==> src/rtl/mem_access_pkg.sv <==
// rtl/mem_access_pkg.sv - op codes, FSM states and helpers for the memory access stage
package mem_access_pkg;

    localparam logic [1:0] MEM_NONE = 2'b00;
    localparam logic [1:0] MEM_LD   = 2'b01;
    localparam logic [1:0] MEM_ST   = 2'b10;
    localparam logic [1:0] MEM_RSV  = 2'b11;

    typedef enum logic [1:0] {
        IDLE   = 2'b00,
        REQ    = 2'b01,
        WAIT_R = 2'b10,
        DONE   = 2'b11
    } state_t;

    function automatic logic is_mem_op(input logic [1:0] op);
        return (op == MEM_LD) || (op == MEM_ST);
    endfunction

endpackage

==> src/rtl/mem_access.sv <==
// rtl/mem_access.sv - memory access stage: one op in flight, data-memory handshake, writeback pulse
module mem_access
    import mem_access_pkg::*;
#(
    parameter int DATA_W = 32,
    parameter int RD_W   = 5
) (
    input  logic              clk,
    input  logic              rst_n,
    input  logic              in_valid,
    output logic              in_ready,
    input  logic [1:0]        MEM,
    input  logic [DATA_W-1:0] result,
    input  logic [DATA_W-1:0] wdata,
    input  logic [RD_W-1:0]   rd,
    output logic              dmem_req,
    output logic              dmem_we,
    output logic [DATA_W-1:0] dmem_addr,
    output logic [DATA_W-1:0] dmem_wdata,
    input  logic              dmem_gnt,
    input  logic              dmem_rvalid,
    input  logic [DATA_W-1:0] dmem_rdata,
    output logic              wb_valid,
    output logic              wb_we,
    output logic [RD_W-1:0]   wb_rd,
    output logic [DATA_W-1:0] wb_data,
    output logic              misalign
);

    state_t            state, state_nx;
    logic [1:0]        op_q;
    logic [DATA_W-1:0] addr_q;
    logic [DATA_W-1:0] wdata_q;
    logic [DATA_W-1:0] data_q;
    logic [RD_W-1:0]   rd_q;
    logic              mis_q;
    logic              accept;
    logic              mis_in;

    assign accept = in_valid && (state == IDLE);
    assign mis_in = is_mem_op(MEM) && (result[1:0] != 2'b00);

    always_ff @(posedge clk or negedge rst_n) begin
        if (!rst_n) begin
            state   <= IDLE;
            op_q    <= MEM_NONE;
            addr_q  <= '0;
            wdata_q <= '0;
            data_q  <= '0;
            rd_q    <= '0;
            mis_q   <= 1'b0;
        end else begin
            state <= state_nx;
            if (accept) begin
                op_q    <= MEM;
                addr_q  <= result;
                wdata_q <= wdata;
                data_q  <= result;
                rd_q    <= rd;
                mis_q   <= mis_in;
            end
            // data_q doubles as the load return buffer once the address is on the bus
            if ((state == WAIT_R) && dmem_rvalid) begin
                data_q <= dmem_rdata;
            end
        end
    end

    always_comb begin
        state_nx   = state;
        in_ready   = 1'b0;
        dmem_req   = 1'b0;
        dmem_we    = 1'b0;
        dmem_addr  = '0;
        dmem_wdata = '0;
        wb_valid   = 1'b0;
        wb_we      = 1'b0;
        wb_rd      = '0;
        wb_data    = '0;
        misalign   = 1'b0;
        case (state)
            IDLE: begin
                in_ready = 1'b1;
                if (in_valid) begin
                    state_nx = (is_mem_op(MEM) && !mis_in) ? REQ : DONE;
                end
            end
            REQ: begin
                dmem_req   = 1'b1;
                dmem_we    = (op_q == MEM_ST);
                dmem_addr  = addr_q;
                dmem_wdata = wdata_q;
                if (dmem_gnt) begin
                    state_nx = (op_q == MEM_ST) ? DONE : WAIT_R;
                end
            end
            WAIT_R: begin
                if (dmem_rvalid) begin
                    state_nx = DONE;
                end
            end
            DONE: begin
                state_nx = IDLE;
                wb_valid = 1'b1;
                wb_rd    = rd_q;
                wb_data  = data_q;
                misalign = mis_q;
                // only pass-through and completed loads write the register file
                wb_we    = !mis_q && ((op_q == MEM_NONE) || (op_q == MEM_LD));
            end
            default: state_nx = IDLE;
        endcase
    end

endmodule

==> config.mk <==
export PLATFORM = asap7
export DESIGN_NAME = mem_access
export DESIGN_NICKNAME = d
export VERILOG_FILES = /design/src/rtl/mem_access_pkg.sv /design/src/rtl/mem_access.sv
export SDC_FILE = /design/constraint.sdc
export NUM_CORES = 1
export LEC_CHECK = 0
export BUFFER_PORTS_ARGS = -buffer_cell BUFx4_ASAP7_75t_R
export CORE_MARGIN = 2
export CORE_UTILIZATION = 55
export CORNER = BC
export CTS_CLUSTER_SIZE = 8
export DETAILED_ROUTE_END_ITERATION = 7
export PLACE_DENSITY = 0.89
export SLEW_MARGIN = 20
export SYNTH_ARGS = -nofsm -noshare
export SYNTH_HDL_FRONTEND = slang
export SYNTH_SLANG_ARGS = --single-unit
==> constraint.sdc <==
# times in ps, capacitances in fF
create_clock -name clk -period 290 [get_ports clk]
set_clock_uncertainty 20 [all_clocks]
set_input_delay 29 -clock clk [delete_from_list [all_inputs] [get_ports clk]]
set_output_delay 29 -clock clk [all_outputs]
set_load 3 [all_outputs]
==> reports/qor.csv, run 1 <==
stage,metric,value,unit
sta,min_period,296,ps
worst_setup_path,crit_type,reg -> out,
layout,antenna_cells,0,
layout,finalNonFillerCells,1160,
placement,dp_hpwl,1.62,mm
worst_setup_path,crit_chain,"BUFx3, INVx2, NAND2x1, BUFx5, NOR2x1, BUFx4",
detailed_routing,routed.top_layer,M5,
floorplan,coreArea,132,sq um
power,pwr-share-comb,0.566,
yosys,synth.yosys.seq_area_share,0.533,
global_routing,grt_max_degree,59,
worst_setup_path,crit_slowest_cell,DFFASRHQNx1,
layout,final_core_util,0.931,
power,p_switching,1.23,mW
yosys,syn_area,75.4,sq um
detailed_routing,wire_per_inst,2.60,microns
worst_setup_path,critPathMaxFanout,33,
clock_tree,clockBufferDepth,2,
layout,fin_nets,1182,
sta,hold_viol_final,1,
detailed_routing,vias_per_cell,6.81,
yosys,ys.warnings.count,1,
clock_tree,insertion_delay,51,ps
detailed_routing,dr_wl_m4,522,microns
yosys,syn-mean-instance-area,0.148,sq um
power,p_per_area,26200,nW/um^2
worst_setup_path,r2r-start,state[1]$_DFFE_PN0P_,
worst_setup_path,critical_path.max_stage_delay,59,ps
clock_tree,clock-sinks,106,
floorplan,die_height,15.7,microns
sta,setup_violations,11,
floorplan,rows,42,
placement,io_buffer_count,214,
placement,place.gp.congestion,0.574,
global_routing,grt_pass1_wl,3.87,mm
placement,placedCellCount,888,
placement,place_area,102,sq um
clock_tree,htree_levels,3,
layout,syn2layout_area_growth,62.7,%
power,switching_share,0.382,
floorplan,start_util,0.573,
detailed_routing,first_iter_violations,277,
detailed_routing,vias,7905,
yosys,synth_cell_type_count,23,
worst_setup_path,arrival,247,ps
detailed_routing,ant_nets,0,
sta,setup_slack,-5.63,ps
power,vdd_drop_max,0.00968,V
hold_path,min_path_type,in -> async,
detailed_routing,drc_errors,0,
sta,hold_ws,-2.11,ps
yosys,synthFlopType,DFFASRHQNx1,
yosys,yosys.area.top_type,DFFASRHQNx1,
detailed_routing,drt-total-wl,3.01,mm
yosys,synth_area_leaders,"DFFASRHQNx1 (53%), NOR2x1 (9.1%), AO21x1 (8.4%)",
floorplan,die_x,15.7,microns
clock_tree,path_clk_slew,22,ps
global_routing,overflow,0,
sta,max_slew_margin,0.674,
layout,drive_gt1_frac,0.560,
sta,worst_slew_pin_slew,104,ps
clock_tree,cts_buffers,9,
power,pwr-share-clk,0.089,
worst_setup_path,end_kind,primary output,
detailed_routing,dr.pass1.iters,4,
sta,slew_violations,0,
run_status,status,finished with violations,
power,intPower,1.98,mW
worst_setup_path,crit_required,241,ps
yosys,synth_cells,510,
yosys,synth_top_cell_area_share,0.533,
power,fin_total_pwr,3.21,mW
yosys,ys_seq_elements,106,
power,seqPwrFrac,0.345,
yosys,ys_async_sr_fraction,1.00,
run_status,violations,"negative hold slack, negative setup slack",
global_routing,grt_pass1_vias,6828,
detailed_routing,wl_m2,773,microns
clock_tree,cts_root_buf,BUFx4,
floorplan,dieArea,247,sq um
layout,fillerInstances,345,
power,power.leakage,63.4,nW
global_routing,grt.total_usage,0.125,
worst_setup_path,startpoint,state[0]$_DFFE_PN0P_,
run,cap_viol_max_count,0,
sta,fin_crit_sh,1.02,
clock_tree,cts_tree,built,
sta,clock.fmax,3.38,GHz
detailed_routing,m3_length,1.53,mm
layout,fin_area,123,sq um
floorplan,io_pins,215,
worst_setup_path,cp-start-kind,register,
cells in the mapped netlist, types with 3 or more instances:
master and n:
AO221x1 3, INVx1 67, NOR2x1 78, AO21x1 72, AND2x2 67, BUFx3 6, AO221x2 30, BUFx6f 8
AND3x1 35, DFFASRHQNx1 106, BUFx2 22
what timing repair did:
item / 4_1_cts / 5_1_grt
setup buffers: 3 / 0
hold buffers: 182 / 74
setup endpoints to repair: 50 / 62
resized for setup: 0 / 4
hold endpoints to repair: 174 / 47
per-stage QoR:
step / setup WS, ps / TNS [ps]
after floorplan: 83.9 / 0
after global placement: 40.7 / 0
after detailed placement: 36.3 / 0
after CTS: 2.70 / 0
after global routing: -6.35 / -35.6
final: -5.63 / -31.0
area by class of cell:
type,count,area (sq um),share of cell area
multi-input cells,298,28.8,0.235
repair buffers,484,42.1,0.343
well taps,84,2.45,0.0200
clock buffers,13,1.37,0.0112
tie cells,106,4.64,0.0378
flip-flops and latches,106,40.2,0.328
inverters,69,3.06,0.0250
final timing paths:
check | endpoint | slack [ps] | depth (start not counted)
worst min register to register | addr_q[22]$_DFFE_PN0P_ | 28 | 2
min in group clk | wdata_q[19]$_DFFE_PN0P_ | 0.6 | 4
worst max register to register | data_q[25]$_DFFE_PN0P_ | 17 | 6
max in group asynchronous | wdata_q[11]$_DFFE_PN0P_ | 218 | 4
worst max-delay path | dmem_wdata[27] | -6 | 6
worst min-delay path | addr_q[10]$_DFFE_PN0P_ | -2 | 4
sequential cells by signal (all words and copies together), names as in the netlist:
name     cells
addr_q      32
data_q      32
wdata_q     32
rd_q         5
op_q         2
state        2
mis_q        1
cell families (layout without fill, tap and decap cells):
group,Yosys count,in the layout,share of synthesized area
and+or+nand+nor,189,189,0.222
AOI/OAI and AO/OA,108,108,0.158
DFF,106,106,0.533
buffers and inverters,105,566,0.0841
other,1,106,0.000580
xor gates and xnor gates,1,1,0.00213
layer usage:
metal	global-route usage	vias up
M7	0	-
M6	0	0
M5	0.0477	0
M4	0.0560	162
M3	0.265	1028
M2	0.242	4054
M1	-	2661
power groups by stage:
stage	logic (mW)	registers, mW	clock network, mW
after global placement	1.42	1.11	0
after floorplan	1.09	1.09	0
after detailed placement	1.44	1.11	0
after CTS	1.68	1.09	0.276
final	1.82	1.11	0.287
after global routing	1.86	1.12	0.296
worst max-delay path: cells and delay by family (launching register included):
family                 cells  cell delay [ps]
flip-flops                 1               59
buffers and inverters      4               84
AND/OR/NAND/NOR            2               27
layout by cell type (no fill, tap or decap), types with 3 or more instances in the layout:
cell         count
INVx1           67
BUFx4          223
TIEHIx1        106
BUFx3            7
NOR2x1          78
AO21x1          72
BUFx2          259
AO221x1          3
AO221x2         30
DFFASRHQNx1    106
AND2x2          67
AND3x1          35
BUFx6f           6
Power figures use the tool's default switching activity.
==> inputs of run 2 (changes only) <==
--- a/config.mk
+++ b/config.mk
@@ -5,13 +5,13 @@
 export SDC_FILE = /design/constraint.sdc
 export NUM_CORES = 1
 export LEC_CHECK = 0
-export BUFFER_PORTS_ARGS = -buffer_cell BUFx4_ASAP7_75t_R
 export CORE_MARGIN = 2
 export CORE_UTILIZATION = 55
 export CORNER = BC
 export CTS_CLUSTER_SIZE = 8
 export DETAILED_ROUTE_END_ITERATION = 7
-export PLACE_DENSITY = 0.89
+export DONT_BUFFER_PORTS = 1
+export PLACE_DENSITY = 0.75
 export SLEW_MARGIN = 20
 export SYNTH_ARGS = -nofsm -noshare
 export SYNTH_HDL_FRONTEND = slang
==> constraint.sdc (replaced) <==
# times in ps, capacitances in fF
create_clock -name clk -period 290 [get_ports clk]
set_clock_uncertainty 20 [all_clocks]
set_input_delay 0 -clock clk [delete_from_list [all_inputs] [get_ports clk]]
set_output_delay 0 -clock clk [all_outputs]
set_load 3 [all_outputs]
==> run 2 against run 1 <==
Against the previous run:
- the flow finishes with violations (negative hold slack)
- global-route usage decreased by 2.9 points
- critical path type is now reg -> reg
- clock power decreased by 1%
- register-to-register slack got worse by 8 ps
- non-clock buffer count decreased by 124
- via count decreased by 12%
==> reports/qor.csv, run 2 (synthesis gave the netlist of run 1 again) <==
stage,metric,value,unit
run_status,status,finished with violations,
run_status,violations,negative hold slack,
layout,antenna_cells,0,
global_routing,overflow,0,
sta,clock.fmax,3.56,GHz
sta,min_period,281,ps
worst_setup_path,arrival,307,ps
hold_path,min_path_type,in -> reg,
layout,fillerInstances,476,
sta,slew_violations,0,
layout,final_core_util,0.820,
sta,setup_tns,0,ps
worst_setup_path,cp-start-kind,register,
detailed_routing,drt-total-wl,2.43,mm
run,cap_viol_max_count,0,
detailed_routing,drc_errors,0,
layout,fin_nets,1058,
power,power.leakage,51.1,nW
detailed_routing,ant_nets,0,
worst_setup_path,crit_required,316,ps
clock_tree,path_clk_slew,21,ps
layout,seq_area,40.2,sq um
layout,syn2layout_area_growth,43.2,%
worst_setup_path,critPathMaxFanout,89,
layout,reg_top3,"addr_q: 32 flops, data_q: 32 flops, wdata_q: 32 flops",
layout,mostFrequentLayoutCell,BUFx2,
clock_tree,insertion_delay,49,ps
floorplan,io_pins,215,
power,p_per_area,29400,nW/um^2
global_routing,grt.total_usage,0.0962,
clock_tree,cts_root_buf,BUFx4,
layout,multi_input_area,28.8,sq um
floorplan,coreArea,132,sq um
layout,final_cell_mix,"BUFx2 (319), DFFASRHQNx1 (106), TIEHIx1 (106), NOR2x1 (78), AO21x1 (72)",
sta,worst_slew_pin_slew,144,ps
detailed_routing,first_iter_violations,282,
clock_tree,cts_hold_buf,144,
detailed_routing,vias,6920,
floorplan,die_height,15.7,microns
placement,dp_hpwl,1.39,mm
sta,fin_crit_sh,0.967,
worst_setup_path,end_kind,register,
placement,place.gp.congestion,0.585,
detailed_routing,dr.pass1.iters,4,
clock_tree,clockBufferDepth,2,
global_routing,grt_max_degree,107,
global_routing,grt_pass1_vias,5498,
floorplan,start_util,0.573,
clock_tree,post-cts-setup-buffers,0,
sta,hold_ws,-46.8,ps
clock_tree,cts_buffers,9,
sta,setup_violations,0,
clock_tree,htree_levels,3,
global_routing,grt_pass1_wl,3.00,mm
worst_setup_path,crit_type,reg -> reg,
clock_tree,cts_tree,built,
sta,max_slew_margin,0.549,
sta,rsz0062_at_grt,false,
detailed_routing,wire_per_inst,2.34,microns
floorplan,die_x,15.7,microns
detailed_routing,vias_per_cell,6.68,
floorplan,rows,42,
layout,drive_gt1_frac,0.503,
placement,io_buffer_count,0,
floorplan,dieArea,247,sq um
sta,hold_viol_final,91,
clock_tree,clock-sinks,106,
power,vdd_drop_max,0.00968,V
-- run 2: cell types whose count changed in the layout (fill, tap and decap cells not counted), moves of 4 or more --
| cell | before | now |
|---|---|---|
| BUFx8 | 0 | 4 |
| BUFx2 | 259 | 319 |
| BUFx3 | 7 | 40 |
| BUFx6f | 6 | 0 |
| BUFx4 | 223 | 9 |
-- run 2: final cells by class --
class	instances	area share
Timing Repair Buffer	360	0.254
Tie cell	106	0.0430
Multi-Input combinational cell	298	0.267
Clock buffer	13	0.0131
Sequential cell	106	0.372
Tap cell	84	0.0227
Inverter	69	0.0282
-- run 2: final timing paths --
path / from / end / slack, ps / cells after the start
worst max-delay path: state[0]$_DFFE_PN0P_ / wdata_q[2]$_DFFE_PN0P_ / 9 / 7
worst min-delay path: rd[3] / rd_q[3]$_DFFE_PN0P_ / -47 / 3
worst max register to register: state[0]$_DFFE_PN0P_ / wdata_q[2]$_DFFE_PN0P_ / 9 / 7
worst min register to register: mis_q$_DFFE_PN0P_ / mis_q$_DFFE_PN0P_ / 38 / 2
max in group asynchronous: rst_n / addr_q[18]$_DFFE_PN0P_ / 206 / 6
min in group asynchronous: rst_n / wdata_q[26]$_DFFE_PN0P_ / -3 / 6
-- run 2: through the flow --
step | power (mW) | instances | cell area [sq um] | hold slack [ps] | setup slack, ps
finish | 3.18 | 1036 | 108 | -46.8 | 9.44
global route | 3.26 | 1036 | 108 | -48.9 | 8.89
CTS | 2.84 | 861 | 95.2 | -64.5 | 18.9
detailed placement | 2.30 | 704 | 83.1 | -29.0 | 70.9
global placement | 2.28 | 704 | 83.1 | -29.1 | 75.3
floorplan | 2.17 | 615 | 80.0 | -36.9 | 106
-- run 2: where the power goes --
group	internal, mW	switching, mW	total (mW)	leakage (nW)
Combinational	0.939	0.848	1.79	37.8
Clock	0.114	0.169	0.283	1.08
Sequential	0.935	0.171	1.11	12.1
Total	1.99	1.19	3.18	51.1
-- run 2: critical path, cell delays in order (launching register included) --
cell,delay [ps]
DFFASRHQNx1,76
AND3x2,35
BUFx24,23
NOR2x1,19
AO21x1,19
BUFx2,14
BUFx2,12
BUFx2,13
-- run 2: layer usage --
layer / vias up / GRT usage / routed length (microns)
M7: - / 0 / 0
M6: 0 / 0 / 0
M5: 2 / 0.0520 / 169
M4: 148 / 0.0509 / 379
M3: 776 / 0.185 / 1190
M2: 3581 / 0.187 / 685
M1: 2413 / - / -
==> inputs of run 3 (changes only) <==
--- a/config.mk
+++ b/config.mk
@@ -5,6 +5,7 @@
 export SDC_FILE = /design/constraint.sdc
 export NUM_CORES = 1
 export LEC_CHECK = 0
+export ABC_AREA = 1
 export CORE_MARGIN = 2
 export CORE_UTILIZATION = 55
 export CORNER = BC
==> run 3 against run 2 <==
Against the previous run:
- the flow still finishes with violations (negative hold slack)
- combinational power is 22% higher
- maximum frequency is 0.79% higher
- power is 14% higher
- clock power is 16% higher
- non-clock buffer count is 25 higher
- sequential power hardly changed
- core utilization is 4.1 points lower
- synthesized cell count is 30% higher
- largest cell class unchanged
- largest power group unchanged
==> reports/qor.csv, run 3 <==
stage,metric,value,unit
yosys,synth_common_cells,"DFFASRHQNx1 (106), INVx1 (101), NAND2x1 (78)",
sta,hold_viol_final,96,
worst_setup_path,arrival,296,ps
clock_tree,htree_levels,3,
run,cap_viol_max_count,0,
worst_setup_path,end_kind,register,
sta,setup_tns,0,ps
clock_tree,clock-sinks,106,
power,power.leakage,64.3,nW
detailed_routing,vias_per_cell,6.92,
worst_setup_path,cp_common_cell,BUFx2,
detailed_routing,dr.pass1.iters,4,
detailed_routing,first_iter_violations,233,
yosys,yosys.area.top_type,DFFASRHQNx1,
clock_tree,insertion_delay,49,ps
floorplan,rows,46,
hold_path,min_path_type,in -> reg,
sta,hold_ws,-46.6,ps
detailed_routing,drc_errors,0,
clock_tree,clockBufferDepth,2,
global_routing,grt_pass1_wl,3.57,mm
placement,dp_hpwl,1.60,mm
detailed_routing,vias,8312,
detailed_routing,ant_nets,0,
placement,placedCellCount,817,
clock_tree,cts_buffers,9,
floorplan,die_x,16.6,microns
layout,mostFrequentLayoutCell,BUFx2,
worst_setup_path,startpoint,state[0]$_DFFE_PN0P_,
power,vdd_drop_max,0.00988,V
floorplan,start_util,0.563,
worst_setup_path,critical_path.max_stage_delay,72,ps
clock_tree,cts_tree,built,
clock_tree,path_clk_slew,23,ps
yosys,ys_seq_elements,106,
worst_setup_path,crit_chain,"AND2x4, NAND2x2, BUFx6f, NAND2x1, OA21x2, BUFx2, BUFx2, BUFx2",
run_status,violations,negative hold slack,
hold_path,hp-start,wdata[2],
yosys,synth_fa_ha_area_frac,0,
placement,post-place-ws,55.7,ps
yosys,synth_compound_area_frac,0.0846,
global_routing,grt_pass1_vias,6535,
global_routing,grt_max_degree,107,
worst_setup_path,r2r-start,state[0]$_DFFE_PN0P_,
yosys,synth_xor_area_frac,0.00182,
yosys,synth.yosys.seq_area_share,0.457,
yosys,yosysMostFrequentCell,DFFASRHQNx1,
worst_setup_path,cp-start-kind,register,
global_routing,grt.total_usage,0.0988,
worst_setup_path,crit_slowest_cell,DFFASRHQNx1,
placement,place.gp.congestion,0.604,
layout,syn2layout_area_growth,38.5,%
sta,setup_violations,0,
sta,slew_violations,0,
sta,max_slew_margin,0.157,
layout,finalNonFillerCells,1202,
yosys,ys.warnings.count,1,
layout,fillerInstances,642,
yosys,syn_area,87.9,sq um
global_routing,overflow,0,
layout,multi_input_area,39.0,sq um
sta,fin_crit_sh,0.960,
yosys,synth_cells,662,
layout,drive_gt1_frac,0.405,
floorplan,coreArea,156,sq um
sta,setup_slack,11.6,ps
yosys,synth_area_leaders,"DFFASRHQNx1 (46%), NAND2x1 (7.8%), AND4x1 (7.4%)",
worst_setup_path,critPathMaxFanout,29,
sta,worst_slew_pin_slew,270,ps
yosys,ys_async_sr_fraction,1.00,
layout,antenna_cells,0,
yosys,yosys.area_share.simple,0.355,
yosys,synth_top_cell_area_share,0.457,
floorplan,io_pins,215,
yosys,synth_cell_type_count,20,
layout,seq_area,40.2,sq um
sta,rsz0062_at_grt,false,
yosys,synth_comb_area_leader,simple AND/OR/NAND/NOR gates,
clock_tree,cts_root_buf,BUFx4,
detailed_routing,drt-total-wl,2.77,mm
run_status,status,finished with violations,
layout,final_cell_mix,"BUFx2 (367), DFFASRHQNx1 (106), TIEHIx1 (106), INVx1 (100), NAND2x1 (77)",
worst_setup_path,crit_type,reg -> reg,
worst_setup_path,crit_required,308,ps
sta,clock.fmax,3.59,GHz
placement,io_buffer_count,0,
power,p_per_area,29800,nW/um^2
detailed_routing,wire_per_inst,2.31,microns
floorplan,dieArea,277,sq um
yosys,synthFlopType,DFFASRHQNx1,
layout,reg_top3,"addr_q: 32 flops, data_q: 32 flops, wdata_q: 32 flops",
sta,min_period,278,ps
yosys,syn-mean-instance-area,0.133,sq um
floorplan,die_height,16.6,microns
layout,fin_nets,1213,
[run 3: routing by layer]
metal,up-vias,track usage,wire (microns)
M6,0,0,0
M2,4297,0.201,800
M4,191,0.0583,461
M7,-,0,0
M3,910,0.188,1350
M1,2912,-,-
M5,2,0.0404,159
[run 3: metrics by stage]
stage	utilization	power (mW)	hold WS, ps	area, sq um
after floorplan	-	2.54	-36.9	92.5
after global placement	0.594	2.64	-28.9	92.8
after detailed placement	0.594	2.67	-29.0	92.8
after CTS	0.685	3.26	-62.1	107
after global routing	0.779	3.73	-48.5	122
final	0.779	3.63	-46.6	122
[run 3: repair_timing]
| action | CTS | global route |
|---|---|---|
| setup buffers | 0 | 0 |
| hold buffers | 168 | 201 |
| endpoints found under the hold margin | 212 | 109 |
[run 3: logic make-up after synthesis]
| group | Yosys count |
|---|---|
| compound gates | 77 |
| xor+xnor | 1 |
| buf+inv | 160 |
| flops | 106 |
| other cells | 1 |
| simple gates | 317 |
[run 3: cell type report]
class	count	area share
clock buffer	13	0.0133
clock inverter	3	0.00204
inverter	102	0.0370
multi-input combinational	395	0.320
sequential	106	0.330
tap	92	0.0220
tie	106	0.0381
timing repair buffer	385	0.237
[run 3: final timing paths]
| path | end | slack [ps] | cells after the start |
|---|---|---|---|
| min | wdata_q[2]$_DFFE_PN0P_ | -47 | 3 |
| min reg2reg | addr_q[28]$_DFFE_PN0P_ | 40 | 3 |
| max in group asynchronous | addr_q[24]$_DFFE_PN0P_ | 165 | 6 |
| min in group asynchronous | data_q[20]$_DFFE_PN0P_ | -7 | 6 |
| max | wdata_q[12]$_DFFE_PN0P_ | 12 | 8 |
| max reg2reg | wdata_q[12]$_DFFE_PN0P_ | 12 | 8 |
[run 3: report_power, final]
part / total [mW] / switching, mW / internal (mW) / leakage, nW
clock network: 0.329 / 0.187 / 0.143 / 1.47
registers: 1.12 / 0.185 / 0.930 / 12.5
logic: 2.19 / 1.19 / 1.00 / 50.4
[run 3: critical path: cells and delay by family (launching register included)]
| family | cells | cell delay [ps] |
|---|---|---|
| AO/OA/AOI/OAI | 1 | 17 |
| buffers and inverters | 4 | 72 |
| flip-flops | 1 | 72 |
| AND/OR/NAND/NOR | 3 | 72 |
